[config.mk]
export PLATFORM = asap7
export DESIGN_NAME = sys_psum_deskew
export DESIGN_NICKNAME = d
export VERILOG_FILES = /design/src/rtl/sys_pkg.sv /design/src/rtl/sys_row_fifo.sv /design/src/rtl/sys_psum_deskew.sv
export SDC_FILE = /design/constraint.sdc
export NUM_CORES = 1
export LEC_CHECK = 0
export ABC_AREA = 0
export BUFFER_PORTS_ARGS = -buffer_cell BUFx2_ASAP7_75t_R
export CAP_MARGIN = 25
export CORE_ASPECT_RATIO = 1.25
export CORE_MARGIN = 1.2
export CORE_UTILIZATION = 45
export CORNER = TC
export CTS_CLUSTER_SIZE = 12
export DETAILED_ROUTE_END_ITERATION = 10
export GPL_TIMING_DRIVEN = 0
export PLACE_DENSITY = 0.74
export SETUP_SLACK_MARGIN = 20.0
export SLEW_MARGIN = 30
export SYNTH_ARGS = -nofsm -noshare
export SYNTH_HDL_FRONTEND = slang
export SYNTH_HIERARCHICAL = 1
export SYNTH_MINIMUM_KEEP_SIZE = 0
export SYNTH_SLANG_ARGS = --single-unit
[constraint.sdc]
# times in ps, capacitances in fF
create_clock -name clk -period 1320 [get_ports clk]
set_clock_uncertainty 5 [all_clocks]
set_input_delay 396 -clock clk [delete_from_list [all_inputs] [get_ports clk]]
set_output_delay 396 -clock clk [all_outputs]
set_load 3 [all_outputs]
[src/rtl/sys_pkg.sv]
// Shared types and default sizing for the systolic array and its edge collectors.
package sys_pkg;

  localparam int SYS_COL_DEF    = 4;
  localparam int DATA_WIDTH_DEF = 16;
  localparam int PSUM_WIDTH_DEF = 2 * DATA_WIDTH_DEF;

  typedef logic signed [PSUM_WIDTH_DEF-1:0] psum_t;

endpackage

[src/rtl/sys_row_fifo.sv]
// Synchronous FIFO of multi-lane rows; the head row reads 0 whenever the FIFO is empty.
module sys_row_fifo
  import sys_pkg::*;
#(
  parameter int LANES = SYS_COL_DEF,
  parameter int WIDTH = PSUM_WIDTH_DEF,
  parameter int DEPTH = 8,
  parameter int AW    = $clog2(DEPTH)
) (
  input  logic             clk,
  input  logic             rstn,
  input  logic             push,
  input  logic             pop,
  input  logic [WIDTH-1:0] wr_row [LANES],
  output logic [WIDTH-1:0] rd_row [LANES],
  output logic             full,
  output logic             empty,
  output logic [AW:0]      count
);

  logic [WIDTH-1:0] mem [DEPTH][LANES];
  logic [AW:0]      wr_ptr;
  logic [AW:0]      rd_ptr;
  logic             do_push;
  logic             do_pop;

  // Pointers carry one wrap bit so full and empty are distinguishable.
  assign count   = wr_ptr - rd_ptr;
  assign full    = (count == (AW+1)'(DEPTH));
  assign empty   = (count == '0);
  assign do_pop  = pop && !empty;
  assign do_push = push && (!full || do_pop);

  always_ff @(posedge clk or negedge rstn) begin
    if (!rstn) begin
      wr_ptr <= '0;
      rd_ptr <= '0;
    end else begin
      if (do_push) wr_ptr <= wr_ptr + 1'b1;
      if (do_pop)  rd_ptr <= rd_ptr + 1'b1;
    end
  end

  always_ff @(posedge clk) begin
    if (do_push) begin
      for (int l = 0; l < LANES; l++) mem[wr_ptr[AW-1:0]][l] <= wr_row[l];
    end
  end

  always_comb begin
    for (int l = 0; l < LANES; l++) begin
      rd_row[l] = empty ? '0 : mem[rd_ptr[AW-1:0]][l];
    end
  end

endmodule

[src/rtl/sys_psum_deskew.sv]
// Realigns column-skewed psums from sys_array into rows and buffers them in a FIFO.
// Optional feature: define SYS_DESKEW_RELU_EN to clamp negative lanes to 0 before buffering.
module sys_psum_deskew
  import sys_pkg::*;
#(
  parameter int SYS_COL    = SYS_COL_DEF,
  parameter int DATA_WIDTH = DATA_WIDTH_DEF,
  parameter int PSUM_WIDTH = 2 * DATA_WIDTH,
  parameter int DEPTH      = 8
) (
  input  logic                    clk,
  input  logic                    rstn,
  input  logic [PSUM_WIDTH-1:0]   psum_in [0:SYS_COL-1],
  input  logic [SYS_COL-1:0]      en_in,
  output logic [PSUM_WIDTH-1:0]   out_row [0:SYS_COL-1],
  output logic                    out_valid,
  input  logic                    out_ready,
  output logic [$clog2(DEPTH):0]  count,
  output logic                    overflow,
  output logic                    skew_err
);

  logic [PSUM_WIDTH-1:0] al_data [SYS_COL];
  logic [PSUM_WIDTH-1:0] wr_row  [SYS_COL];
  logic [SYS_COL-1:0]    al_en;
  logic                  row_ok;
  logic                  row_partial;
  logic                  pop;
  logic                  full;
  logic                  empty;

  // Column c waits SYS_COL-1-c cycles so every lane of a row lines up with the last column.
  for (genvar c = 0; c < SYS_COL; c++) begin : g_col
    localparam int D = SYS_COL - 1 - c;
    if (D == 0) begin : g_thru
      assign al_data[c] = psum_in[c];
      assign al_en[c]   = en_in[c];
    end else begin : g_dly
      logic [PSUM_WIDTH-1:0] d_q [D];
      logic                  e_q [D];
      always_ff @(posedge clk or negedge rstn) begin
        if (!rstn) begin
          for (int i = 0; i < D; i++) begin
            d_q[i] <= '0;
            e_q[i] <= 1'b0;
          end
        end else begin
          d_q[0] <= psum_in[c];
          e_q[0] <= en_in[c];
          for (int i = 1; i < D; i++) begin
            d_q[i] <= d_q[i-1];
            e_q[i] <= e_q[i-1];
          end
        end
      end
      assign al_data[c] = d_q[D-1];
      assign al_en[c]   = e_q[D-1];
    end
  end

  assign row_ok      = &al_en;
  assign row_partial = (|al_en) && !row_ok;

  always_comb begin
    for (int c = 0; c < SYS_COL; c++) begin
`ifdef SYS_DESKEW_RELU_EN
      wr_row[c] = al_data[c][PSUM_WIDTH-1] ? '0 : al_data[c];
`else
      wr_row[c] = al_data[c];
`endif
    end
  end

  // Downstream handshake: a row transfers on any edge where out_valid && out_ready;
  // out_valid and out_row depend only on registered FIFO state, never on out_ready.
  assign out_valid = !empty;
  assign pop       = out_valid && out_ready;

  sys_row_fifo #(
    .LANES (SYS_COL),
    .WIDTH (PSUM_WIDTH),
    .DEPTH (DEPTH)
  ) u_fifo (
    .clk    (clk),
    .rstn   (rstn),
    .push   (row_ok),
    .pop    (pop),
    .wr_row (wr_row),
    .rd_row (out_row),
    .full   (full),
    .empty  (empty),
    .count  (count)
  );

  always_ff @(posedge clk or negedge rstn) begin
    if (!rstn) begin
      overflow <= 1'b0;
      skew_err <= 1'b0;
    end else begin
      if (row_ok && full && !pop) overflow <= 1'b1;
      if (row_partial)            skew_err <= 1'b1;
    end
  end

endmodule

# Yosys cells after proc, flatten, opt, wreduce, memory -nomap -nowiden
# Memories as Yosys holds them, arrays and structs flattened.
# Cells that the tools add are included.
# Widths: inputs -> output; s select.
[op_classes]
add_sub_neg = 3
n_eq_ne = 1
mux = 6
reduce_logical = 14
[ops]
columns = ["cell", "n"]
rows = [
  ["$mux 32", 4],
  ["$add 4x1->4 const B", 2],
  ["$logic_and 1x1->1", 6],
  ["$eq 4x4->1 const B", 1],
  ["$logic_not 1->1", 4],
  ["$logic_not 4->1", 1],
  ["$reduce_and 4->1", 1],
  ["$reduce_or 4->1", 1],
  ["$sub 4x4->4", 1],
  ["$mux 1", 2],
  ["$logic_or 1x1->1", 1],
]
[totals]
reg_bits = 208
ram_bits = 1024
memories = 1
[mem_list]
columns = ["memory", "depth", "width", "rd", "rd_ports_with_merged_regs", "wr", "line", "source"]
rows = [
  ["u_fifo.mem", 8, 128, 1, 0, 1, "sys_row_fifo.sv:21", "logic [WIDTH-1:0] mem [DEPTH][LANES];"],
]

# Logic depth before layout (Yosys ltp)
# Gate-level depths: netlist (run 1).
[depth]
word_depth = 9
mapped_depth = 22
mapped_depth_nobuf = 14

# By module
# Netlist (run 1), hierarchy kept.
[modules_own_cells]
columns = ["module", "n_inst", "cells_each", "area_per_inst_um2"]
rows = [
  ["sys_row_fifo", 1, 5574, 707.932],
  ["sys_psum_deskew", 1, 411, 85.526],
]

# Worst setup path before layout (run 1)
# OpenSTA, ideal clock, no wires.
[synth_timing]
path_type = "register to output"
from = "register u_fifo.rd_ptr[0]"
to = "output port out_row[110] (netlist bit)"
arrival_ps = 442.1
required_time_ps = 919.0
path_slack_ps = 476.9
stages_incl_launch_ff = 15
path_buffers = 6
cell_sequence = "DFFASRHQNx1 BUFx6f INVx1 BUFx2 BUFx2 NAND2x1 FAx1 XNOR2x1 XNOR2x2 OR2x2 AO21x1 BUFx3 BUFx4f BUFx4f AND3x1"
[synth_lines]
columns = ["item", "line", "source"]
rows = [
  ["start: declaration", "sys_row_fifo.sv:23", "logic [AW:0] rd_ptr;"],
  ["start signal: assignment", "sys_row_fifo.sv:40", "if (do_pop) rd_ptr <= rd_ptr + 1'b1;"],
  ["end: declaration", "sys_psum_deskew.sv:15", "output logic [PSUM_WIDTH-1:0] out_row [0:SYS_COL-1],"],
]

==> results.md, run 1 <==
* Status: completed
* Critical Path Fanout Max at 10
* Routed length per instance at approximately 3.1 um
* Max VDD drop at around 2.5 mV
* Post-synthesis simple-gate area fraction at between 20% and 30%
* Row count at between 150 and 200
* Final wirelength at around 22000 um
* Cells on worst reg2reg path at 22
* Setup Fix Bufs, Post-CTS at 0
* Fmax at approximately 900 MHz
* Main combinational cell family by area after synthesis: compound AO/OA/AOI/OAI gates
* Slowest cell on crit path: DFFASRHQNx1
* Power per cell area at about 6700 nW/um^2
* Vias in the first global route at 50316
* Share of cells above drive strength 1 at about 34%
* Layout area overhead at 12.0%
* Maxcap violations at 0
* Logic pwr share at between 40% and 50%
* CTS root buffer: BUFx16f
* Num CTS Buffers at 112
* Largest net degree at the start of global routing at between 70 and 80
* Leak at a little over 800 nW
* Net load switching power at about 2 mW
* Netlist Area Pre-Place at roughly 800 um^2
* Synth area leader: DFFHQNx1
* CP endpoint kind: output pin
* Final setup vio count at 0
* ANT nets after route at 0
* Global-route wire length before repair at around 31000 um
* Synth warn at 33
* Crit-path leading delay family: buffers and inverters
* Drt pass-1 iters at 5
* Clock Tree Buf Depth at 3
* R2R Path End: u_fifo/mem[6][98]
* Remaining global-route overflow at 0
* DIE AREA at 1970 um^2
* Int Pwr at 3.91 mW
* Ant diodes at 0
* Synth cell count leaders: 1028 x NAND2x1, 1024 x DFFHQNx1, 725 x INVx1, 641 x OA21x2, 513 x OA211x2
* Crit path top cell by count: BUFx2
* Critical path startpoint category: flip-flop
* All-layer global routing usage at between 10 and 15%
* Sw frac at 33.9%
* Reg-to-reg slack, setup at ~510 ps
* Critical path class: flip-flop to output pin
* Htree depth at 3
* Wire length on M2 at ~7000 um
* IO buf count at ~270
* Clock power frac at 22.0%
* CTS Sinks at approximately 1200
* Syn Area/Cell at roughly 0.13 um^2
* Adder-cell share of the synthesized area at less than 1%
* Iteration-0 DRC Markers at between 1000 and 1500
* Die H at around 49 um
* HP Start: g_col[0].g_dly.d_q[82]
* Die Wd at between 30 and 40 um
* DRC at 0
* RSZ-0062 raised after global routing: no
* Worst min path class: flip-flop to flip-flop
* Hold Path Sink: g_col[0].g_dly.d_q[50]
* Crit path DAT at 708 ps
* Worst skew pair latency at 106 ps
* Syn Inst Count at ~6000
* Hold path depth at 1
* Period utilization at 84.0%
* Via count at approximately 57000
* Uppermost routed layer: M6
* Reg clk slew, reported paths at ~13 ps
* Max transition margin at 48.7%
* Top cells by area, synth: DFFHQNx1 38%, NAND2x1 11%, DFFASRHQNx1 9.9%
* Setup TNS at 0 ps
* Req. time, crit path at between 900 and 1000 ps
* Seq/Total Area, Yosys at 47.6%
* Fin. Hold Viols at 0
* Fin util at ~50%
* Hold-fix buffers, CTS at 0
* # IOs at 270
* Buf/Inv on CP at 8
* Initial core utilization at 45.3%
* Compound-Gate Fraction of Synth Area at ~22%
* CTS tree: built
* Fin. max-slew vios at 0
* Post_cts resized at 0
* Final min period at ~1100 ps
* Most used DFF post-synth: DFFHQNx1
* Critical-path cell list: BUFx6f > INVx1 > BUFx2 > BUFx2 > NAND2x1 > FAx1 > XNOR2x1 > XNOR2x2 > OR2x2 > AO21x1 > BUFx3 > BUFx4f > BUFx4f > AND3x1 > BUFx2
* Core footprint at about 1800 um^2
* Seq pwr share at 34.3%
* M4 WL at between 2000 and 3000 um
* Share of the synthesized area in the top cell type at 37.6%
* #FFs+latches synth at roughly 1200
* Final HPWL DP at roughly 15000 um
* Filler Cell Count at approximately 8500
* Drt via density at between 8 and 9
* Synth unique cells at 38
* Most numerous cell in the Yosys netlist: NAND2x1
* CP peak stage delay at between 50 and 60 ps
* Gp weighted congestion at 0.608
* Worst-Margin Slew at about 160 ps
* RR Startpoint: u_fifo/rd_ptr[0]
* Post-synthesis xor/xnor area fraction at less than 1%
* M3 routed WL at around 11000 um
* Nets at 6713
* Async SR Flop Fraction at between 10% and 20%
worst reg2reg max path, stage by stage (launching register included):
cell and delay [ps]:
DFFASRHQNx1 60, BUFx6f 26, INVx1 47, BUFx2 56, BUFx2 51, NAND2x1 20, FAx1 31, XNOR2x1 30
XNOR2x2 44, OR2x2 29, AO21x1 23, BUFx3 26, BUFx2 39, INVx1 24, INVx1 23, AND2x2 36
OR3x1 38, OR3x1 34, BUFx6f 24, BUFx6f 31, BUFx3 47, AND3x1 31, AO21x1 22
cell type report:
type / instances / area (um^2) / area share, %
tie cells: 208 / 9.10 / 1.02
repair buffers: 272 / 21.0 / 2.36
well taps: 433 / 12.6 / 1.42
clock buffers: 152 / 51.2 / 5.76
multi-input cells: 3521 / 341 / 38.3
clock inverters: 7 / 1.71 / 0.192
flip-flops and latches: 1232 / 377 / 42.5
inverters: 728 / 31.9 / 3.59
plain buffers: 502 / 43.3 / 4.87
layout by cell type, fill, tap and decap left out, types with 2 or more instances in the layout:
| cell type | n |
|---|---|
| XNOR2x2 | 10 |
| AO31x2 | 6 |
| TIEHIx1 | 208 |
| BUFx3 | 97 |
| DFFASRHQNx1 | 208 |
| DFFHQNx1 | 1024 |
| BUFx24 | 107 |
| BUFx16f | 9 |
| BUFx6f | 41 |
| INVx3 | 2 |
| INVx2 | 2 |
| AND3x1 | 388 |
| NOR3x1 | 2 |
| BUFx2 | 622 |
| NOR2x1 | 3 |
| CKINVDCx12 | 2 |
| INVx8 | 3 |
| NAND2x1 | 1028 |
| OA211x2 | 513 |
| AO21x1 | 275 |
| BUFx4f | 48 |
| OA31x2 | 2 |
| OR4x1 | 2 |
| OA21x2 | 641 |
| AND2x2 | 3 |
| OR3x1 | 387 |
| AOI21x1 | 130 |
| AO21x2 | 111 |
| AND4x2 | 2 |
| AND2x4 | 2 |
| INVx1 | 725 |
| AND4x1 | 7 |
layer usage:
| metal | vias to the layer above | global-route usage (%) |
|---|---|---|
| M7 | - | 0 |
| M6 | 0 | 0 |
| M5 | 6 | 3.28 |
| M4 | 534 | 4.35 |
| M3 | 4339 | 26.8 |
| M2 | 31490 | 26.9 |
| M1 | 20747 | - |
worst max path at each step:
stage               cells after the start  slack, ps      endpoint              from
floorplan                              14        477  out_row[110]  u_fifo/rd_ptr[0]
global placement                       15        347   out_row[94]  u_fifo/rd_ptr[0]
detailed placement                     15        342   out_row[94]  u_fifo/rd_ptr[0]
CTS                                    15        215   out_row[94]  u_fifo/rd_ptr[0]
global route                           15        201   out_row[94]  u_fifo/rd_ptr[0]
finish                                 15        211   out_row[89]  u_fifo/rd_ptr[0]
kinds of logic after synthesis:
group                    after synthesis
AO/OA/AOI/OAI                       1682
buffers and inverters               1230
adder cells (fa/ha/maj)                1
flip-flops                          1232
other                                  2
XOR/XNOR                              12
AND/OR/NAND/NOR                     1826
per-stage QoR:
stage / std cells / setup WS, ps / power (mW) / hold slack, ps / instance area [um^2]
final: 7055 / 211 / 5.92 / 33.4 / 889
after global routing: 7055 / 201 / 6.06 / 35.7 / 889
after CTS: 7055 / 215 / 5.91 / 34.3 / 889
after detailed placement: 6896 / 342 / 4.62 / 41.9 / 836
after global placement: 6893 / 347 / 4.60 / 42.0 / 835
after floorplan: 6191 / 477 / 4.03 / 41.6 / 802
power groups by stage:
| stage | logic [mW] | registers, mW | clock network, mW |
|---|---|---|---|
| 2_1_floorplan | 1.99 | 2.04 | 0 |
| 3_3_place_gp | 2.54 | 2.05 | 0 |
| 3_5_place_dp | 2.56 | 2.06 | 0 |
| 4_1_cts | 2.57 | 2.03 | 1.31 |
| 5_1_grt | 2.68 | 2.05 | 1.34 |
| 6_report | 2.59 | 2.03 | 1.30 |
sequential cells by signal, indices dropped and copies added (netlist names):
name and flops:
u_fifo/wr_ptr 4, g_col.g_dly.e_q 4, al_en 2, overflow 1, skew_err 1, al_data 64
g_col.g_dly.d_q 128, u_fifo/rd_ptr 4, u_fifo/mem 1024
Power figures use the tool's default switching activity.
==> run 2, diff against run 1 <==
Settings changed: ABC_AREA 0 to 1, PLACE_DENSITY 0.74 to 0.73.
Clock period 1320 ps to 1080 ps, I/O delays scaled along.
==> run 2 against run 1 <==
Area after synthesis rose by 25%; core utilization fell by 0.99 points; via count rose by 20%; worst hold slack got worse by 5.7 ps; non-clock buffer count rose by 242; power rose by 20%; design area rose by 22%; first-iteration DRC count fell by 20%; critical path depth fell by 2; largest power group unchanged.
==> results.md, run 2 <==
* Final min period at ~950 ps
* Critical Path Fanout Max at 10 (unchanged)
* Row count at 193 (+12%)
* DRC at 0 (unchanged)
* Final setup vio count at 0 (unchanged)
* Nets at 8255 (+23%)
* Wire length on M2 at 8920 um (+25%)
* Req. time, crit path at 751 ps (-168 ps)
* Final Total Pwr at 7.12 mW (+20%)
* CTS tree: built
* Leading cell type in the layout, fill and taps excluded: INVx1
* Cells on worst reg2reg path at 17 (-23%)
* Syn Area/Cell at 0.131 um^2 (-0.93%)
* Fin. max-slew vios at 0 (unchanged)
* Status: completed
* All-layer global routing usage at 12.7% (+0.078 points)
* CP Capture Point: out_row[87]
* Reg area at 377 um^2 (unchanged)
* Fin util at 49.8% (-0.99 points)
* Critical path startpoint category: flip-flop
* CP endpoint kind: output pin
* Fin. Hold Viols at 0 (unchanged)
* CTS Sinks at 1232 (unchanged)
* Commonest cells after routing, fill and taps aside: 1244 x INVx1, 1044 x NAND2x1, 1036 x OAI21x1, 1024 x NAND3x1, 1024 x DFFHQNx1
* Ant diodes at 0 (unchanged)
* Routed length per instance at 3.08 um (+0.87%)
* Die H at 54.9 um (+11%)
* Final HPWL DP at 19600 um (+29%)
* Core footprint at 2190 um^2 (+25%)
* Period utilization at about nine tenths
* Most used DFF post-synth: DFFHQNx1
* Crit path DAT at 622 ps (-86 ps)
* Global-route wire length before repair at 37900 um (+23%)
* Hold-fix buffers, CTS at 0 (unchanged)
* Placed insts at 8488 (+23%)
* M4 WL at 2770 um (-1.8%)
* Initial core utilization at 45.4% (+0.080 points)
* Drt pass-1 iters at 4 (-1)
* Worst-Margin Slew at 165 ps (+0.469 ps)
* Setup Fix Bufs, Post-CTS at 0 (unchanged)
* Power per cell area at 6540 nW/um^2 (-1.8%)
* Worst skew pair latency at 112 ps (+6 ps)
* Worst min path class: flip-flop to flip-flop
* Share of cells above drive strength 1 at 14.6% (-19 points)
* M3 routed WL at 13800 um (+29%)
* Largest net degree at the start of global routing at 68 (-9.3%)
* Syn Inst Count at 7559 (+26%)
* Max VDD drop at 3.20 mV (+27%)
* ANT nets after route at 0 (unchanged)
* Maxcap violations at 0 (unchanged)
* DIE AREA at 2440 um^2 (+24%)
* Multi-input gate area at 501 um^2 (+47%)
* Filler Cell Count at 10770 (+26%)
* Htree depth at 3 (unchanged)
* Crit. Startpoint: u_fifo/rd_ptr[0]
* Share of the synthesized area in the top cell type at 30.1% (-7.6 points)
* CTS root buffer: BUFx16f
* Critical path class: flip-flop to output pin
* Synth warn at 33 (unchanged)
* Remaining global-route overflow at 0 (unchanged)
* Clock Tree Buf Depth at 3 (unchanged)
* Hold path depth at 1 (unchanged)
* Drt via density at 7.92 (-2.2%)
* Synth unique cells at 26 (-32%)
* Iteration-0 DRC Markers at 1147 (-20%)
* Synth cell count leaders: 1244 x INVx1, 1044 x NAND2x1, 1036 x OAI21x1, 1024 x DFFHQNx1, 1024 x NAND3x1
* # IOs at 270 (unchanged)
* Synth area leader: DFFHQNx1
* Leak at 875 nW (+7.2%)
* RR Startpoint: u_fifo/rd_ptr[0]
* Post_cts resized at 0 (unchanged)
* Final wirelength at 26600 um (+24%)
* Max reg flops at 1024 (unchanged)
* #FFs+latches synth at 1232 (unchanged)
* Vias in the first global route at 61926 (+23%)
* R2R Path End: u_fifo/mem[6][115]
* Num CTS Buffers at 112 (unchanged)
* Async SR Flop Fraction at 16.9% (unchanged)
* Most numerous cell in the Yosys netlist: INVx1
* Seq/Total Area, Yosys at 38.0% (-9.6 points)
* Max transition margin at 48.5% (-0.15 points)
* Die Wd at 44.4 um (+11%)
* Layout area overhead at 9.67%
* Setup TNS at 0 ps (unchanged)
* Top cells by area, synth: DFFHQNx1 30%, NAND3x1 17%, OAI21x1 12%
* RSZ-0062 raised after global routing: no
* Netlist Area Pre-Place at 993 um^2 (+25%)
* Gp weighted congestion at 0.603 (-0.90%)
* Via count at 68433 (+20%)
* IO buf count at 237 (-12%)
* Uppermost routed layer: M6
* Fin cells at 8643 (+23%)
* Reg-to-reg slack, setup at 443 ps (-65 ps)
* Fmax at 1050 MHz
* Reg clk slew, reported paths at 13 ps (about the same)
[run 2: cell count changes in the layout (fill, tap and decap cells not counted), moves of 387 or more]
cell     previous run  this run
AO21x1            275       769
INVx1             725      1244
NAND3x1             0      1024
OA211x2           513         0
OA21x2            641         1
OAI21x1             1      1036
OR3x1             387         0
[run 2: final cells by class]
| cell class | instances | share of cell area, % |
|---|---|---|
| clock buffers | 148 | 4.76 |
| multi-input cells | 4300 | 46.0 |
| tie cells | 208 | 0.836 |
| flip-flops and latches | 1232 | 34.7 |
| inverters | 1249 | 5.03 |
| clock inverters | 7 | 0.216 |
| repair buffers | 240 | 1.72 |
| plain buffers | 776 | 5.46 |
| well taps | 483 | 1.29 |
[run 2: cell families (layout without fill, tap and decap cells)]
| kind of cell | Yosys count | in the layout | synth area share [%] |
|---|---|---|---|
| AOI/OAI and AO/OA | 2194 | 2194 | 24.3 |
| adders and majority gates | 1 | 1 | 0.0206 |
| and+or+nand+nor | 2092 | 2092 | 26.0 |
| xor gates and xnor gates | 13 | 13 | 0.210 |
| other | 2 | 208 | 0.00881 |
| DFF | 1232 | 1232 | 38.0 |
| buffers and inverters | 2025 | 2420 | 11.5 |
[run 2: critical path: stages, from the launching register on]
cell and delay, ps:
DFFASRHQNx1 55, BUFx3 34, INVx4 20, NAND2x2 14, FAx1 25, XNOR2x2 52
NAND2x1 24, INVx1 19, NAND2x1 26, INVx1 20, BUFx2 58, BUFx2 66
AOI21x1 47, BUFx2 36
[run 2: metal layers]
metal	track usage, %	vias to the layer above
M1	-	25082
M2	26.6	38619
M3	27.9	4093
M4	3.58	631
M5	3.43	8
M6	0	0
M7	0	-
[run 2: how the worst min path moves through the flow]
stage | start | end | slack, ps
5_1_grt | g_col[0].g_dly.d_q[60] | al_data[124] | 31
3_5_place_dp | g_col[0].g_dly.d_q[59] | al_data[123] | 42
4_1_cts | g_col[0].g_dly.d_q[59] | al_data[123] | 22
6_report | g_col[0].g_dly.d_q[59] | al_data[123] | 28
3_3_place_gp | g_col[1].g_dly.e_q[1] | al_en[1] | 42
2_1_floorplan | g_col[0].g_dly.d_q[36] | al_data[100] | 42
[run 2: where the power goes]
part | switching [mW] | total (mW) | internal [mW] | leakage [nW]
registers | 0.156 | 2.19 | 2.03 | 267
clock network | 0.553 | 1.63 | 1.08 | 85.5
logic | 2.21 | 3.30 | 1.09 | 523
[run 2: stage by stage]
step / hold WS (ps) / setup slack (ps) / cell area [um^2]
after detailed placement: 42.0 / 268 / 1030
after global routing: 30.5 / 126 / 1090
final: 27.7 / 129 / 1090
after floorplan: 41.6 / 388 / 1000
after global placement: 41.9 / 271 / 1030
after CTS: 21.9 / 136 / 1090
==> run 3, diff against run 2 <==
Settings changed: CORE_ASPECT_RATIO 1.25 to 0.5.
==> run 3 against run 2 <==
Core utilization is 0.12 points lower; design area decreased by 0.25%; count of clock-buffer cells in the layout grew 2; combinational power about the same; clock power is essentially flat; worst setup slack better by 20 ps; sequential power about the same; global-route usage down 0.46 points; fmax rose by 2.1%; power is 0.27% lower; critical path depth stayed put; die area up 0.50%.
==> results.md, run 3 (synthesis results as in run 2) <==
* Worst min path class: flip-flop to flip-flop
* Critical-path cell list: BUFx3 > INVx4 > NAND2x2 > FAx1 > XNOR2x2 > NAND2x1 > INVx1 > NAND2x1 > INVx1 > BUFx2 > BUFx2 > AOI21x1 > BUFx2
* Period utilization at 86.2% (-1.8 points)
* Commonest cells after routing, fill and taps aside: 1244 x INVx1, 1044 x NAND2x1, 1036 x OAI21x1, 1024 x NAND3x1, 1024 x DFFHQNx1
* DIE AREA at 2450 um^2 (+0.50%)
* Leak at 875 nW (about the same)
* Global-route wire length before repair at 36700 um (-3.1%)
* CTS Sinks at 1232 (unchanged)
* Critical Path Fanout Max at 10 (unchanged)
* Filler Cell Count at 10768 (-0.019%)
* Leading cell type in the layout, fill and taps excluded: INVx1
* Die H at 35.6 um (-35%)
* # IOs at 270 (unchanged)
* Row count at 122 (-37%)
* Max transition margin at 38.2% (-10 points)
* Crit. Startpoint: u_fifo/rd_ptr[0]
* Fin. Hold Viols at 0 (unchanged)
* Gp weighted congestion at 0.593 (-1.7%)
* IO buf count at 237 (unchanged)
* Htree depth at 3 (unchanged)
* Buf/Inv on CP at 7 (unchanged)
* Largest net degree at the start of global routing at 70 (+2.9%)
* Final setup vio count at 0 (unchanged)
* Reg area at 377 um^2 (unchanged)
* Power per cell area at 6540 nW/um^2 (about the same)
* ANT nets after route at 0 (unchanged)
* Die Wd at 68.8 um (+55%)
* Clock Tree Buf Depth at 3 (unchanged)
* RSZ-0062 raised after global routing: no
* Vias in the first global route at 60000 (-3.1%)
* RR Startpoint: u_fifo/rd_ptr[1]
* Critical path startpoint category: flip-flop
* Crit path DAT at 602 ps (-20 ps)
* Multi-input gate area at 501 um^2 (unchanged)
* Ant diodes at 0 (unchanged)
* Drt via density at 8.02 (+1.3%)
* Req. time, crit path at 751 ps (about the same)
* Hold-fix buffers, CTS at 0 (unchanged)
* Slowest cell on crit path: BUFx2
* Fin. max-slew vios at 0 (unchanged)
* Crit path top cell by count: BUFx2
* Final wirelength at 25700 um (-3.4%)
* Drt pass-1 iters at 7 (+3)
* Num CTS Buffers at 112 (unchanged)
* Nets at 8255 (unchanged)
* CP peak stage delay at 68 ps (+2 ps)
* Setup Fix Bufs, Post-CTS at 0 (unchanged)
* CTS tree: built
* Setup TNS at 0 ps (unchanged)
* Layout area overhead at 9.39%
* Fmax at 1070 MHz (+2.1%)
* Max reg flops at 1024 (unchanged)
* Crit-path leading delay family: buffers and inverters
* Final min period at 931 ps (-19.8 ps)
* Post-route cell area at 1090 um^2 (-0.25%)
* Via count at 68412 (-0.031%)
* Critical path class: flip-flop to output pin
* Worst-Margin Slew at 198 ps (+32.9 ps)
* Remaining global-route overflow at 0 (unchanged)
* All-layer global routing usage at 12.2% (-0.46 points)
* CP endpoint kind: output pin
* Status: completed
* Post_cts resized at 0 (unchanged)
* Placed inst area at 1030 um^2 (-0.32%)
* Final Total Pwr at 7.10 mW (-0.27%)
* Initial core utilization at 45.4% (about the same)
* Reg clk slew, reported paths at 13 ps (about the same)
* Share of cells above drive strength 1 at 14.7% (+0.031 points)
* Max VDD drop at 3.58 mV (+12%)
* Final HPWL DP at 18800 um (-4.2%)
* DRC at 0 (unchanged)
* Core footprint at 2190 um^2 (about the same)
* Worst skew pair latency at 107 ps (-4 ps)
* Maxcap violations at 0 (unchanged)
* Routed length per instance at 3.01 um (-2.2%)
* CTS root buffer: BUFx16f
* HP Start: g_col[1].g_dly.d_q[59]
* Min Hold Slack at 29.4 ps (+1.75 ps)
* Iteration-0 DRC Markers at 981 (-14%)
==> run 3: changes by cell type in the layout (fill, tap and decap cells not counted) <==
cell,previous run,this run
INVx8,2,1
BUFx2,927,930
CKINVDCx20,2,3
CKINVDCx16,2,3
BUFx24,115,114
==> run 3: area by class of cell <==
class | count | share of cell area, %
plain buffers | 776 | 5.47
tie cells | 208 | 0.838
repair buffers | 240 | 1.72
well taps | 368 | 0.988
inverters | 1249 | 5.04
flip-flops and latches | 1232 | 34.8
clock inverters | 8 | 0.294
multi-input cells | 4300 | 46.1
clock buffers | 150 | 4.75
==> run 3: path summary, 6_finish.rpt <==
| path | depth (start not counted) | slack (ps) | end |
|---|---|---|---|
| min in group asynchronous | 1 | 216 | g_col[0].g_dly.d_q[73] |
| min | 1 | 29 | al_data[91] |
| max reg2reg | 17 | 467 | u_fifo/mem[1][56] |
| max | 13 | 149 | out_row[124] |
| min reg2reg | 1 | 29 | al_data[91] |
| max in group asynchronous | 3 | 609 | g_col[1].g_dly.d_q[36] |
==> run 3: per-layer routing <==
layer,vias to the layer above,track usage (%),wire length (um)
M7,-,0,0
M6,0,0.0450,11
M5,9,1.97,652
M4,534,3.54,3130
M3,4253,25.0,12500
M2,38531,29.0,9370
M1,25085,-,-
==> run 3: metrics by stage <==
stage               std cells  utilization, %  worst slack, ps
detailed placement       8373            47.2              283
floorplan                7765               -              388
CTS                      8531            49.7              152
global placement         8370            47.1              243
finish                   8531            49.7              149
global route             8531            49.7              136
==> run 3: where the power goes <==
part	internal, mW	switching [mW]	leakage [nW]
combinational	1.09	2.19	523
sequential	2.03	0.155	267
clock	1.07	0.563	85.7
